File: config.mk
export PLATFORM = asap7
export DESIGN_NAME = icache_direct_mapped
export DESIGN_NICKNAME = d
export VERILOG_FILES = /design/src/rtl/icache_pkg.sv /design/src/rtl/icache_array.sv /design/src/rtl/icache_direct_mapped.sv
export SDC_FILE = /design/constraint.sdc
export NUM_CORES = 1
export LEC_CHECK = 0
export BUFFER_PORTS_ARGS = -buffer_cell BUFx4_ASAP7_75t_R
export CAP_MARGIN = 5
export CORE_MARGIN = 2
export CORE_UTILIZATION = 50
export CORNER = BC
export DETAILED_ROUTE_END_ITERATION = 10
export PLACE_DENSITY = 0.75
export SLEW_MARGIN = 20
export SYNTH_ARGS = -nofsm -noshare
export SYNTH_HDL_FRONTEND = slang
export SYNTH_SLANG_ARGS = --single-unit
File: constraint.sdc
# times in ps, capacitances in fF
create_clock -name clk -period 310 [get_ports clk]
set_input_delay 46.5 -clock clk [delete_from_list [all_inputs] [get_ports clk]]
set_output_delay 46.5 -clock clk [all_outputs]
set_load 1 [all_outputs]
File: src/rtl/icache_pkg.sv
// rtl/icache_pkg.sv - shared types, widths and constants for the direct-mapped I-cache
package icache_pkg;

    localparam int LINE_BITS     = 128;
    localparam int MADDR_BITS    = 26;
    localparam int WORD_BITS     = 32;
    localparam int WSEL_BITS     = 2;
    localparam int NUM_LINES_DEF = 4;

    // The line address is pc[29:4]; the index takes the low bits of it
    // and the tag takes whatever is left.
    function automatic int idx_bits(input int num_lines);
        return (num_lines > 1) ? $clog2(num_lines) : 1;
    endfunction

    function automatic int tag_bits(input int num_lines);
        return MADDR_BITS - idx_bits(num_lines);
    endfunction

    localparam int IDX_BITS_DEF = idx_bits(NUM_LINES_DEF);
    localparam int TAG_BITS_DEF = tag_bits(NUM_LINES_DEF);

    typedef enum logic [1:0] {
        IDLE,
        MISS_WAIT,
        REFILL
    } icache_state_t;

endpackage

File: src/rtl/icache_array.sv
// rtl/icache_array.sv - valid/tag/data storage for the direct-mapped I-cache
//
// Ports:
//   clk, reset     clock and synchronous active-high reset (clears valid bits only)
//   rd_index_i     combinational read index
//   rd_valid_o     valid bit at rd_index_i
//   rd_tag_o       stored tag at rd_index_i
//   rd_line_o      stored line at rd_index_i
//   we_i           write enable: installs wr_tag_i/wr_line_i at wr_index_i and sets valid
//   wr_index_i     write index
//   wr_tag_i       tag to install
//   wr_line_i      line to install
module icache_array
    import icache_pkg::*;
#(
    parameter int NUM_LINES = NUM_LINES_DEF,
    parameter int IDX_W     = idx_bits(NUM_LINES),
    parameter int TAG_W     = tag_bits(NUM_LINES)
) (
    input  logic                 clk,
    input  logic                 reset,
    input  logic [IDX_W-1:0]     rd_index_i,
    output logic                 rd_valid_o,
    output logic [TAG_W-1:0]     rd_tag_o,
    output logic [LINE_BITS-1:0] rd_line_o,
    input  logic                 we_i,
    input  logic [IDX_W-1:0]     wr_index_i,
    input  logic [TAG_W-1:0]     wr_tag_i,
    input  logic [LINE_BITS-1:0] wr_line_i
);

    logic [NUM_LINES-1:0] valid_q;
    logic [TAG_W-1:0]     tag_q  [NUM_LINES];
    logic [LINE_BITS-1:0] data_q [NUM_LINES];

    always_ff @(posedge clk) begin
        if (reset) begin
            valid_q <= '0;
        end else if (we_i) begin
            valid_q[wr_index_i] <= 1'b1;
        end
    end

    // Tag and data carry no reset; the valid bit alone guards them.
    always_ff @(posedge clk) begin
        if (we_i) begin
            tag_q[wr_index_i]  <= wr_tag_i;
            data_q[wr_index_i] <= wr_line_i;
        end
    end

    assign rd_valid_o = valid_q[rd_index_i];
    assign rd_tag_o   = tag_q[rd_index_i];
    assign rd_line_o  = data_q[rd_index_i];

endmodule

File: src/rtl/icache_direct_mapped.sv
// rtl/icache_direct_mapped.sv - direct-mapped read-only instruction cache with line refill
//
// Ports:
//   clk, reset              clock and synchronous active-high reset
//   fetch_req               fetch stage requests the instruction at fetch_pc
//   fetch_pc                byte address; bits [1:0] and [31:30] are ignored
//   fetch_instr             instruction, zero-latency on a hit, zero otherwise
//   fetch_stall             request not served this cycle; fetch holds fetch_pc
//   reqI_cache              line request to the memory controller
//   reqAddrI_mem            requested line address (fetch_pc[29:4] of the miss)
//   read_ready_for_icache   one-cycle pulse; data_to_cache holds the requested line
//   data_to_cache           refill line, shared with the D-side
module icache_direct_mapped
    import icache_pkg::*;
#(
    parameter int NUM_LINES = NUM_LINES_DEF
) (
    input  logic                  clk,
    input  logic                  reset,
    input  logic                  fetch_req,
    input  logic [31:0]           fetch_pc,
    output logic [WORD_BITS-1:0]  fetch_instr,
    output logic                  fetch_stall,
    output logic                  reqI_cache,
    output logic [MADDR_BITS-1:0] reqAddrI_mem,
    input  logic                  read_ready_for_icache,
    input  logic [LINE_BITS-1:0]  data_to_cache
);

    localparam int IDX_W = idx_bits(NUM_LINES);
    localparam int TAG_W = tag_bits(NUM_LINES);

    icache_state_t         state_q, state_d;
    logic [MADDR_BITS-1:0] miss_addr_q, miss_addr_d;
    logic                  req_q, req_d;
    logic                  fill_we;

    logic [WSEL_BITS-1:0]  pc_word;
    logic [IDX_W-1:0]      pc_index;
    logic [TAG_W-1:0]      pc_tag;
    logic                  rd_valid;
    logic [TAG_W-1:0]      rd_tag;
    logic [LINE_BITS-1:0]  rd_line;
    logic                  hit;
    logic                  unused_pc_bits;

    assign pc_word        = fetch_pc[3:2];
    assign pc_index       = fetch_pc[4 +: IDX_W];
    assign pc_tag         = fetch_pc[29 -: TAG_W];
    assign unused_pc_bits = ^{fetch_pc[31:30], fetch_pc[1:0]};

    icache_array #(
        .NUM_LINES (NUM_LINES),
        .IDX_W     (IDX_W),
        .TAG_W     (TAG_W)
    ) u_array (
        .clk        (clk),
        .reset      (reset),
        .rd_index_i (pc_index),
        .rd_valid_o (rd_valid),
        .rd_tag_o   (rd_tag),
        .rd_line_o  (rd_line),
        // A ready pulse coinciding with reset must not install the line.
        .we_i       (fill_we & ~reset),
        .wr_index_i (miss_addr_q[IDX_W-1:0]),
        .wr_tag_i   (miss_addr_q[MADDR_BITS-1 -: TAG_W]),
        .wr_line_i  (data_to_cache)
    );

    // Lookups only count in IDLE: during REFILL the freshly written line is
    // already visible, but the extra stall cycle is part of the miss timing.
    assign hit         = fetch_req & (state_q == IDLE) & rd_valid & (rd_tag == pc_tag);
    assign fetch_stall = fetch_req & ~hit;
    assign fetch_instr = hit ? rd_line[WORD_BITS*pc_word +: WORD_BITS] : '0;

    assign reqI_cache   = req_q;
    assign reqAddrI_mem = miss_addr_q;

    always_ff @(posedge clk) begin
        if (reset) begin
            state_q     <= IDLE;
            miss_addr_q <= '0;
            req_q       <= 1'b0;
        end else begin
            state_q     <= state_d;
            miss_addr_q <= miss_addr_d;
            req_q       <= req_d;
        end
    end

    always_comb begin
        state_d     = state_q;
        miss_addr_d = miss_addr_q;
        req_d       = req_q;
        fill_we     = 1'b0;
        case (state_q)
            IDLE: begin
                if (fetch_req && !hit) begin
                    miss_addr_d = fetch_pc[29:4];
                    req_d       = 1'b1;
                    state_d     = MISS_WAIT;
                end
            end
            MISS_WAIT: begin
                // Request stays up for as long as the controller serves the D-side.
                if (read_ready_for_icache) begin
                    fill_we = 1'b1;
                    req_d   = 1'b0;
                    state_d = REFILL;
                end
            end
            REFILL: begin
                state_d = IDLE;
            end
            default: begin
                state_d = IDLE;
                req_d   = 1'b0;
            end
        endcase
    end

endmodule

# Word-level counts from Yosys, hierarchy flattened
# Memories as Yosys holds them, arrays and structs flattened.
# Index checks and enable logic that the tools add are counted.
# W data, S select, Z words.
# word_totals
register_bits	33
mem_bits_rw	608
input_bits	164
output_inout_bits	60
word_cells	46
memories	2
# op_classes
n_lt_le_gt_ge	3
n_eq_ne	5
shifts	1
n_mux	15
n_bitwise	9
reduce_logical	7
# mem_list
memory	depth	word_bits	read_ports	rd_ports_with_merged_regs	write_ports	line	text
u_array.data_q	4	128	1	0	1	icache_array.sv:34	logic [LINE_BITS-1:0] data_q [NUM_LINES];
u_array.tag_q	4	24	1	0	1	icache_array.sv:33	logic [TAG_W-1:0] tag_q [NUM_LINES];
# op_table
op	n
$shiftx A128 B8 Y32	1
$mux W32	1
$eq A24 B24 Y1	1
$mux W1	8
$lt A2 B3 Y1 const B	2
$and A1 B1 Y1	5
$mux W2	2
$or A4 B4 Y4	1
$pmux W2 S2	1
$reduce_and A2 Y1	2
$not A1 Y1	3
$pmux W1 S3	1
$reduce_and A3 Y1	1
$bmux W1 S2	1
$demux W1 S2	1
$eq A2 B1 Y1 const B	1
$eq A2 B2 Y1 const B	1
$ge A2 B1 Y1 const B	1
$logic_and A1 B1 Y1	2
$logic_not A2 Y1	1
$ne A2 B1 Y1 const B	1
$ne A2 B2 Y1 const B	1
$logic_not A1 Y1	1

# Depth between registers and ports, before layout
# Gate-level depths: netlist of run 1.
# depth
ltp_word	8
depth_mapped	11
depth_no_buf	8

# Modules after synthesis
# A second synthesis of run 1 with hierarchy kept.
# unflattened
hier_cells	3838
area_unflattened_um2	458.935
# modules_own_cells
module	n_inst	cells_per_inst	area_per_inst_um2
icache_array	1	3385	412.483
icache_direct_mapped	1	453	46.452

# Worst setup path before layout of run 1
# No wires, ideal clock.
# synth_timing
kind	in2out
startpoint	input fetch_pc[5]
endpoint	output fetch_instr[10]
t_arrival_ps	269.8
slack_ps	-6.3
stages	11
path_buffers	3
cell_sequence	BUFx6f > BUFx12f > NAND2x1 > OA211x2 > AO21x1 > XNOR2x2 > AND4x1 > AND4x2 > AND3x1 > BUFx2 > OA21x2
# synth_between
elab_chain_cells	5
# synth_lines
item	line	text
start: declaration	icache_direct_mapped.sv:21	input logic [31:0] fetch_pc,
branches (longest 4 deep; another with $mem_v2 Z4 W128)	-	
$mux W32 *	icache_direct_mapped.sv:74	assign fetch_instr = hit ? rd_line[WORD_BITS*pc_word +: WORD_BITS] : '0;
end: declaration	icache_direct_mapped.sv:22	output logic [WORD_BITS-1:0] fetch_instr,
# Mark *: on every way between the ends. The select of a mux whose other input is x is not followed.

# Worst setup path after layout of run 1
# layout_timing
startpoint	memory u_array.tag_q[3][15] (netlist name)
endpoint	output fetch_instr[31]
# layout_between
elab_chain_cells	4
# layout_lines
item	line	text
start: declaration	icache_array.sv:33	
$mem_v2 Z4 W24	-	
$eq A24 B24 Y1	icache_direct_mapped.sv:72	assign hit = fetch_req & (state_q == IDLE) & rd_valid & (rd_tag == pc_tag);
$and A1 B1 Y1	icache_direct_mapped.sv:72	
$mux W32	icache_direct_mapped.sv:74	
# No other way between the ends.

==> results_dict.tcl, run 1 <==
set metrics [dict create \
    run_status "finished with violations" \
    violations "setup timing" \
    max_freq_mhz 2650 \
    dp_hpwl_um 7330 \
    drv_cap 0 \
    async_flop_share_pct 0 \
    grt_usage_pct 10.9 \
    layout-drive-gt1-share_pct 34.9 \
    synth-seq-area-share_pct 43.3 \
    syn_area_um2 432 \
    synth-main-ff-cell "DFFHQNx1" \
    synthCells 3436 \
    worst_slew_pin_slew_ps 139 \
    worstSetupEndpointType "output pin" \
    totalWireLength_um 10500 \
    firstDrtPassIters 5 \
    dieArea_um2 1110 \
    grt_max_degree 61 \
    cts_root_buf "BUFx8" \
    setup.worst_path.start_class "flop" \
    port_buffers 219 \
    finClkSkew_ps 11.7 \
    grt_pass1_wl_um 15500 \
    pre_cts_ws_ps -51.4 \
    path_class "reg -> out" \
    drc 0 \
    gp_congestion 0.583 \
    fin_crit_sh_pct 122 \
    cts_tree "done" \
    antenna_cells 0 \
    first_iter_violations 789 \
    core_area_um2 855 \
    setup_viol 33 \
    hold_class "in -> reg" \
    clock_path_buffers 3 \
    rsz0062_at_grt "yes" \
    initial_core_util_pct 50.5 \
    grt_pass1_vias 26900 \
    slew_headroom_pct 56.5 \
    required_ps 264 \
    p_leak_nw 320 \
    worst_ep_arrival_time_ps 330 \
    fp-row-count 108 \
    numCtsBuffers 35 \
    slew_violations 0 \
    yosysWarnings 1 \
    synth-seq-cells 641 \
    cp_max_fo 7 \
    insertion_delay_ps 75 \
    synth_top_cell_area_share_pct 43.3 \
    dieHeight_um 33.4 \
    area_growth_pct 12.5 \
    overflow 0 \
    synth.avg_cell_area_um2 0.126 \
    cts_htree_levels 2 \
    via_count 30600 \
    viasPerCell 7.63 \
    syn-num-nets 3600 \
    cts_num_sinks 641 \
    synth_largest_area_cell "DFFHQNx1" \
    hold_viol 0 \
    clkSlewWorstSetupHoldPaths_ps 25 \
    die_w_um 33.4 \
    synthTopCellsByArea "DFFHQNx1 43%, AO21x1 12%, OA211x2 7.4%" \
    irDropWorstVdd_uv 7860 \
    fin_util_pct 56.9 \
    nets 3882 \
    ant_nets 0 \
    worst_slack_ps -66.9 \
    period_minus_slack_ps 377 \
    final.fill_count 4368 \
    io_pins 224 \
    powerDensity_nw_per_um2 20200 \
    yosysUniqueCellTypes 37 \
    drt-wirelength-per-cell_um 2.61 \
]
==> timing repair <==
action / in CTS / in global routing
setup endpoints to repair: 33 / 33
hold buffers: 158 / 4
gates resized for setup: 62 / 0
gates cloned: 1 / 0
setup buffers: 2 / 5
pin swaps: 6 / 3
endpoints found under the hold margin: 313 / 5
==> through the flow <==
| stage | instance area (um2) | hold slack, ps | TNS [ps] | power [mW] | cells |
|---|---|---|---|---|---|
| 2_1_floorplan | 432 | 36.8 | -26.1 | 7.03 | 3436 |
| 3_3_place_gp | 457 | 38.3 | -1539 | 7.37 | 3784 |
| 3_5_place_dp | 457 | 38.3 | -1579 | 7.39 | 3784 |
| 4_1_cts | 485 | 0.0514 | -2315 | 9.81 | 4004 |
| 5_1_grt | 486 | 0.195 | -2252 | 10.1 | 4012 |
| 6_report | 486 | 5.32 | -2070 | 9.82 | 4012 |
==> cell type report <==
class,instances,area (um2),area share [%]
clock buffers,53,14.3,2.95
clock inverters,7,1.01,0.207
inverters,311,13.6,2.81
multi-input cells,2214,211,43.5
flip-flops and latches,641,187,38.5
well taps,271,7.90,1.63
repair buffers,515,51.1,10.5
==> worst paths after layout <==
path	startpoint	endpoint	slack [ps]	cells after the start
setup / recovery	u_array.tag_q[3][15]	fetch_instr[31]	-67	10
hold / removal	data_to_cache[66]	u_array.data_q[3][66]	5	3
setup reg to reg	u_array.tag_q[3][15]	reqAddrI_mem[13]	32	11
hold reg to reg	u_array.valid_q[3]	u_array.valid_q[3]	40	1
==> cell usage after synthesis, types with 26 or more instances <==
cell      number
AO21x1       589
AOI221x1      26
AND2x2       276
NAND2x1      355
OA211x2      275
BUFx2        254
INVx1        309
OA21x2       146
AND3x1        45
DFFHQNx1     641
OR3x1        113
NOR2x1       322
==> state kept, by name, summed over array words and instances (netlist names) <==
name and flops:
reqAddrI_mem 26, reqI_cache 1, state_q 2, u_array.data_q 512
u_array.tag_q 96, u_array.valid_q 4
==> power by group <==
part | switching (mW) | internal (mW)
Combinational | 0.993 | 1.40
Clock | 1.14 | 1.32
Sequential | 0.473 | 4.50
Total | 2.60 | 7.21
==> worst max-delay path, cell delays in order, from the launching register on <==
cell and delay, ps:
DFFHQNx1 45, AND2x2 19, AO21x1 18, XNOR2x1 16, NAND2x1 8, AND5x1 33, AND5x2 26, AND3x4 29
BUFx6f 20, OA21x2 18, BUFx6f 12
==> layer usage <==
layer | track usage [%] | wire, um | vias to the layer above
M3 | 22.3 | 5020 | 1820
M5 | 3.07 | 468 | 0
M1 | - | - | 11900
M2 | 25.1 | 3880 | 16600
M4 | 2.48 | 1130 | 262
M7 | 0 | 0 | -
M6 | 0 | 0 | 0
==> layout by cell type (no fill, tap or decap), types with 5 or more instances in the layout <==
cell type  count
AND2x2       276
AND3x1        40
AND3x4         5
AO21x1       589
AOI21x1        5
AOI221x1      26
BUFx12         8
BUFx16f       30
BUFx2        166
BUFx24         5
BUFx3         77
BUFx4        189
BUFx6f        83
BUFx8          6
DFFHQNx1     641
INVx1        309
NAND2x1      355
NOR2x1       322
OA211x2      275
OA21x2       146
OAI21x1       24
OR3x1        111
XNOR2x2       11
XOR2x2         5
==> kinds of logic (layout without fill, tap and decap cells) <==
kind of cell    Yosys count  in the layout  share of synthesized area (%)
compound gates         1070           1070                           25.0
xor+xnor                 19             19                          0.716
buf+inv                 581            886                           7.97
flops                   641            641                           43.3
simple gates           1125           1125                           23.0
Power figures use the tool's default switching activity.
==> inputs of run 2 (changes only) <==
--- a/config.mk
+++ b/config.mk
@@ -11,8 +11,11 @@
 export CORE_UTILIZATION = 50
 export CORNER = BC
 export DETAILED_ROUTE_END_ITERATION = 10
-export PLACE_DENSITY = 0.75
+export PLACE_DENSITY = 0.73
+export SETUP_SLACK_MARGIN = 2.0
 export SLEW_MARGIN = 20
 export SYNTH_ARGS = -nofsm -noshare
 export SYNTH_HDL_FRONTEND = slang
+export SYNTH_HIERARCHICAL = 1
+export SYNTH_MINIMUM_KEEP_SIZE = 0
 export SYNTH_SLANG_ARGS = --single-unit
==> constraint.sdc (replaced) <==
# times in ps, capacitances in fF
create_clock -name clk -period 350 [get_ports clk]
set_input_delay 52.5 -clock clk [delete_from_list [all_inputs] [get_ports clk]]
set_output_delay 52.5 -clock clk [all_outputs]
set_load 1 [all_outputs]
==> run 2 against run 1 <==
Against the previous run: the flow still finishes with violations (setup timing); area after synthesis increased by 6.3%; die area up 5.5%; sequential power is 3% lower; critical path depth grew 1; sequential share of layout area down 1.1 points; utilization fell by 1.6 points; register-to-register slack worse by 7 ps; synthesized cell count is 12% higher; final area grew 3.0%; worst hold slack got worse by 0.26 ps; non-clock buffer count down 53; largest cell class unchanged; largest power group unchanged.
==> results_dict.tcl, run 2 <==
set metrics [dict create \
    run_status "finished with violations" \
    violations "setup timing" \
    grt_max_degree 162 \
    die_w_um 34.3 \
    drv_cap 0 \
    top_register "u_array/data_q" \
    syn-num-nets 4002 \
    finClkSkew_ps 8.92 \
    p_leak_nw 314 \
    area_growth_pct 9.12 \
    fin_util_pct 55.3 \
    cts_tree "done" \
    routed-wl-m3_um 5560 \
    yosysWarnings 33 \
    viasPerCell 8.01 \
    clock_path_buffers 3 \
    synth_commonest_cells "643 x AO21x1, 641 x DFFHQNx1, 568 x INVx1, 338 x NAND2x1, 334 x OA21x2" \
    synthTopCellsByArea "DFFHQNx1 41%, AO21x1 12%, OA21x2 7.4%" \
    path_buf_inv 2 \
    hold_class "in -> reg" \
    layout-drive-gt1-share_pct 28.3 \
    drc 0 \
    firstDrtPassIters 4 \
    pwr-share-clk_pct 21.6 \
    synth_largest_area_cell "DFFHQNx1" \
    dp_hpwl_um 7690 \
    yosysUniqueCellTypes 29 \
    wirelength_m2_um 4500 \
    totalWireLength_um 11800 \
    final_cells 4281 \
    io_pins 224 \
    grt_pass1_wl_um 17300 \
    fin_crit_sh_pct 114 \
    worst_slack_ps -48.8 \
    largest_register_ffs 512 \
    syn_area_um2 459 \
    slew_headroom_pct 6.25 \
    cpPeakStageDelay_ps 43 \
    dieHeight_um 34.3 \
    power_frac_comb_pct 29.2 \
    swShare_pct 28.4 \
    pwr-share-seq_pct 49.2 \
    slowest_stage "DFFHQNx1" \
    crit_chain "NAND2x1, OA211x2, AO21x1, XNOR2x1, AND4x1, AND5x1, AND5x2, AND2x6, BUFx6f, OA211x2, BUFx6f" \
    initial_core_util_pct 50.6 \
    critPathTopFamily "simple AND/OR/NAND/NOR gates" \
    path_class "reg -> out" \
    worst_slew_pin_slew_ps 300 \
    antenna_cells 0 \
    cp_max_fo 7 \
    port_buffers 219 \
    grt_pass1_vias 29400 \
    m4_length_um 1380 \
    gp_congestion 0.576 \
    dieArea_um2 1180 \
    clkSlewWorstSetupHoldPaths_ps 18 \
    period_minus_slack_ps 399 \
    cts_num_sinks 641 \
    slew_violations 0 \
    synth.avg_cell_area_um2 0.120 \
    cts_root_buf "BUFx8" \
    setup_viol 33 \
    via_count 34300 \
    dp_cells 4090 \
    irDropWorstVdd_uv 6480 \
    setup.worst_path.start_class "flop" \
    synth-seq-cells 641 \
    numCtsBuffers 35 \
    drt-wirelength-per-cell_um 2.77 \
    async_flop_share_pct 0 \
    nets 4144 \
    hold_viol 0 \
    synth.most_common_cell "AO21x1" \
    powerDensity_nw_per_um2 19600 \
    final_common_cell "AO21x1" \
    core_area_um2 906 \
    synthCells 3838 \
    overflow 0 \
    grt_usage_pct 11.4 \
    synth_top_cell_area_share_pct 40.7 \
    fp-row-count 111 \
    worst_ep_arrival_time_ps 346 \
    p_int_mw 7.03 \
    insertion_delay_ps 75 \
    worstSetupEndpointType "output pin" \
    p_switching_mw 2.78 \
    cts_htree_levels 2 \
    ant_nets 0 \
    max_freq_mhz 2510 \
    synth-seq-area-share_pct 40.7 \
    rsz0062_at_grt "yes" \
    power_mw 9.81 \
    first_iter_violations 926 \
    layout_common_cells "643 x AO21x1, 641 x DFFHQNx1, 565 x INVx1" \
    synth-main-ff-cell "DFFHQNx1" \
    holdWs_ps 5.06 \
    required_ps 298 \
]
[run 2: final timing paths]
check	from	to	slack (ps)	depth (start not counted)
worst min register to register	u_array/valid_q[0]	u_array/valid_q[0]	38	1
worst max-delay path	u_array/tag_q[3][2]	fetch_instr[16]	-49	11
worst max register to register	state_q[0]	u_array/data_q[0][72]	25	6
worst min-delay path	data_to_cache[58]	u_array/data_q[3][58]	5	2
[run 2: metal layers]
layer / vias up / share of wire (%) / track usage [%]
M1: 13200 / - / -
M2: 18500 / 38 / 27.2
M3: 2346 / 47 / 22.4
M4: 260 / 12 / 3.57
M5: 0 / 3.4 / 2.59
M6: 0 / 0 / 0
M7: - / 0 / 0
[run 2: final cells by class]
type,instances,area (um2)
clock buffer,54,13.9
clock inverter,6,0.816
fill,4735,406
inverter,569,25.0
multi-input combinational,2271,218
sequential,641,187
tap,278,8.11
timing repair buffer,462,47.6
[run 2: repair_timing]
item / CTS / global route
resized for setup: 74 / 0
setup buffers: 3 / 0
endpoints found under the setup margin: 33 / 33
cloned: 2 / 0
endpoints found under the hold margin: 121 / 4
pin swaps: 30 / 12
hold buffers: 121 / 4
[run 2: metrics by stage]
stage               instance area [um2]  setup WS (ps)  setup TNS, ps
finish                              501          -48.8          -1520
global route                        501          -59.1          -1828
CTS                                 500          -51.0          -1590
detailed placement                  474          -14.8           -418
global placement                    474          -13.9           -380
floorplan                           461           2.34              0
[run 2: worst reg2reg max path, delay by kind of cell (launching register included)]
kind,cells,stage delay (ps)
buffers and inverters,3,76
AND/OR/NAND/NOR,2,181
AO/OA/AOI/OAI,1,13
flip-flops,1,44
[run 2: kinds of logic after synthesis]
kind of cell / Yosys count / synth area share [%]
xor gates and xnor gates: 17 / 0.607
and+or+nand+nor: 1025 / 20.6
AOI/OAI and AO/OA: 1229 / 26.3
buffers and inverters: 926 / 11.8
DFF: 641 / 40.7
[run 2: power by group through the flow]
| stage | Clock [mW] | Combinational, mW | Sequential, mW |
|---|---|---|---|
| 6_report | 2.12 | 2.87 | 4.83 |
| 5_1_grt | 2.20 | 2.99 | 4.86 |
| 4_1_cts | 2.12 | 2.84 | 4.83 |
| 3_5_place_dp | 0 | 2.79 | 4.92 |
| 3_3_place_gp | 0 | 2.77 | 4.92 |
| 2_1_floorplan | 0 | 2.44 | 4.88 |
==> inputs of run 3 (changes only) <==
--- a/config.mk
+++ b/config.mk
@@ -7,6 +7,7 @@
 export LEC_CHECK = 0
 export BUFFER_PORTS_ARGS = -buffer_cell BUFx4_ASAP7_75t_R
 export CAP_MARGIN = 5
+export CORE_ASPECT_RATIO = 1.75
 export CORE_MARGIN = 2
 export CORE_UTILIZATION = 50
 export CORNER = BC
==> run 3 against run 2 <==
Against the previous run: the run still ends with setup timing unresolved; total power up 1.3%; critical path depth decreased by 2; final area is 1.5% higher; non-clock buffer count rose by 89; flip-flop and latch count unchanged; maximum frequency fell by 2.7%; sequential power is essentially flat; setup slack got worse by 11 ps; first-iteration DRC count is 11% lower; worst hold slack got worse by 0.32 ps; count of clock-buffer cells in the layout is 4 lower; cell count up 2.3%; largest cell class unchanged.
==> results_dict.tcl, run 3 (synthesis gave the netlist of run 2 again) <==
set metrics [dict create \
    path_class "in -> out" \
    required_ps 298 \
    placed_area_um2 475 \
    power_mw 9.94 \
    cts_num_sinks 641 \
    drc 0 \
    slew_violations 0 \
    clkSlewWorstSetupHoldPaths_ps 16 \
    clock_path_buffers 3 \
    final_cells 4381 \
    reg2reg_from "u_array/tag_q[3][1]" \
    p_leak_nw 318 \
    hold_path_end "u_array/data_q[3][5]" \
    initial_core_util_pct 50.6 \
    worst_slack_ps -59.7 \
    die_w_um 26.9 \
    irDropWorstVdd_uv 8160 \
    totalWireLength_um 11700 \
    worstSetupEndpointType "output pin" \
    insertion_delay_ps 83 \
    numCtsBuffers 31 \
    dp_hpwl_um 7480 \
    drt-wirelength-per-cell_um 2.67 \
    drv_cap 0 \
    nets 4229 \
    wirelength_m2_um 4380 \
    pwr-share-clk_pct 22.6 \
    powerDensity_nw_per_um2 19600 \
    largest_register_ffs 512 \
    holdWs_ps 4.74 \
    swShare_pct 28.0 \
    period_minus_slack_ps 410 \
    io_pins 224 \
    grt_usage_pct 11.2 \
    m4_length_um 1160 \
    p_int_mw 7.15 \
    ant_nets 0 \
    grt_pass1_vias 30700 \
    multi_input_area_um2 218 \
    violations "setup timing" \
    max_freq_mhz 2440 \
    finClkSkew_ps 12.0 \
    dieHeight_um 44.1 \
    area_growth_pct 10.7 \
    routed-wl-m3_um 5920 \
    final_area_um2 508 \
    layout_common_cells "643 x AO21x1, 641 x DFFHQNx1, 565 x INVx1" \
    run_status "finished with violations" \
    r2r_end "reqAddrI_mem[10]" \
    min_from "data_to_cache[5]" \
    worst_ep_arrival_time_ps 357 \
    fin_setup_tns_ps -1633 \
    top_register "u_array/data_q" \
    hold_viol 0 \
    core_area_um2 907 \
    antenna_cells 0 \
    cts_htree_levels 1 \
    final_common_cell "AO21x1" \
    hold_class "in -> reg" \
    via_count 34600 \
    rsz0062_at_grt "yes" \
    grt_max_degree 97 \
    final.fill_count 4867 \
    gp_congestion 0.569 \
    p_switching_mw 2.78 \
    dp_cells 4107 \
    firstDrtPassIters 7 \
    fin_crit_sh_pct 117 \
    viasPerCell 7.89 \
    slew_headroom_pct 29.4 \
    first_iter_violations 825 \
    r2r_cells 11 \
    grt_pass1_wl_um 17300 \
    cts_tree "done" \
    whs_path_depth 3 \
    regArea_um2 187 \
    overflow 0 \
    worst_slew_pin_slew_ps 226 \
    power_frac_comb_pct 28.9 \
    fp-row-count 147 \
    setup_viol 33 \
    cp_max_fo 88 \
    cts_root_buf "BUFx8" \
    setup.worst_path.start_class "primary input" \
    dieArea_um2 1190 \
    rrSetupSlack_ps 58 \
    pwr-share-seq_pct 48.5 \
    port_buffers 219 \
    layout-drive-gt1-share_pct 29.8 \
]
-- run 3: what timing repair did --
item | in CTS | in global routing
hold endpoints to repair | 379 | 7
gates resized for setup | 54 | 19
setup endpoints to repair | 33 | 33
pin swaps | 13 | 11
cloned | 2 | 0
setup buffers | 1 | 2
hold buffers | 207 | 7
-- run 3: worst max-delay path by stage --
stage	start	to	depth (start not counted)
floorplan	fetch_pc[5]	fetch_instr[18]	12
global placement	fetch_pc[5]	fetch_instr[31]	12
detailed placement	fetch_pc[5]	fetch_instr[20]	12
CTS	u_array/tag_q[3][2]	fetch_instr[10]	11
global route	u_array/tag_q[3][1]	fetch_instr[27]	11
finish	fetch_pc[5]	fetch_instr[17]	9
-- run 3: power by group through the flow --
stage / registers (mW) / logic [mW] / clock network [mW]
finish: 4.82 / 2.87 / 2.25
global route: 4.86 / 2.99 / 2.32
CTS: 4.82 / 2.85 / 2.25
detailed placement: 4.92 / 2.77 / 0
global placement: 4.91 / 2.76 / 0
floorplan: 4.88 / 2.44 / 0
-- run 3: critical path, cell delays in order --
cell	delay [ps]
BUFx12	18
BUFx6f	21
BUFx6f	33
OA211x2	58
AO21x1	17
AND2x2	14
AO21x1	17
OA211x2	24
BUFx6f	13
-- run 3: per-layer routing --
metal / vias to the layer above / GRT usage [%] / part of all wire [%]
M1: 13300 / - / -
M2: 19000 / 25.9 / 37
M3: 2137 / 24.2 / 51
M4: 141 / 2.41 / 9.9
M5: 0 / 1.63 / 1.9
M6: 0 / 0 / 0
M7: - / 0 / 0
-- run 3: layout make-up --
class                      instances  area share [%]
sequential                       641            36.8
inverter                         569            4.92
timing repair buffer             551            10.5
clock buffer                      50            2.91
tap                              294            1.69
clock inverter                     5           0.175
multi-input combinational       2271            43.0
-- run 3: metrics by stage --
stage | util, % | setup slack (ps)
2_1_floorplan | - | 2.34
3_3_place_gp | 52.4 | -9.28
3_5_place_dp | 52.4 | -9.20
4_1_cts | 55.9 | -56.9
5_1_grt | 56.1 | -63.2
6_report | 56.1 | -59.7
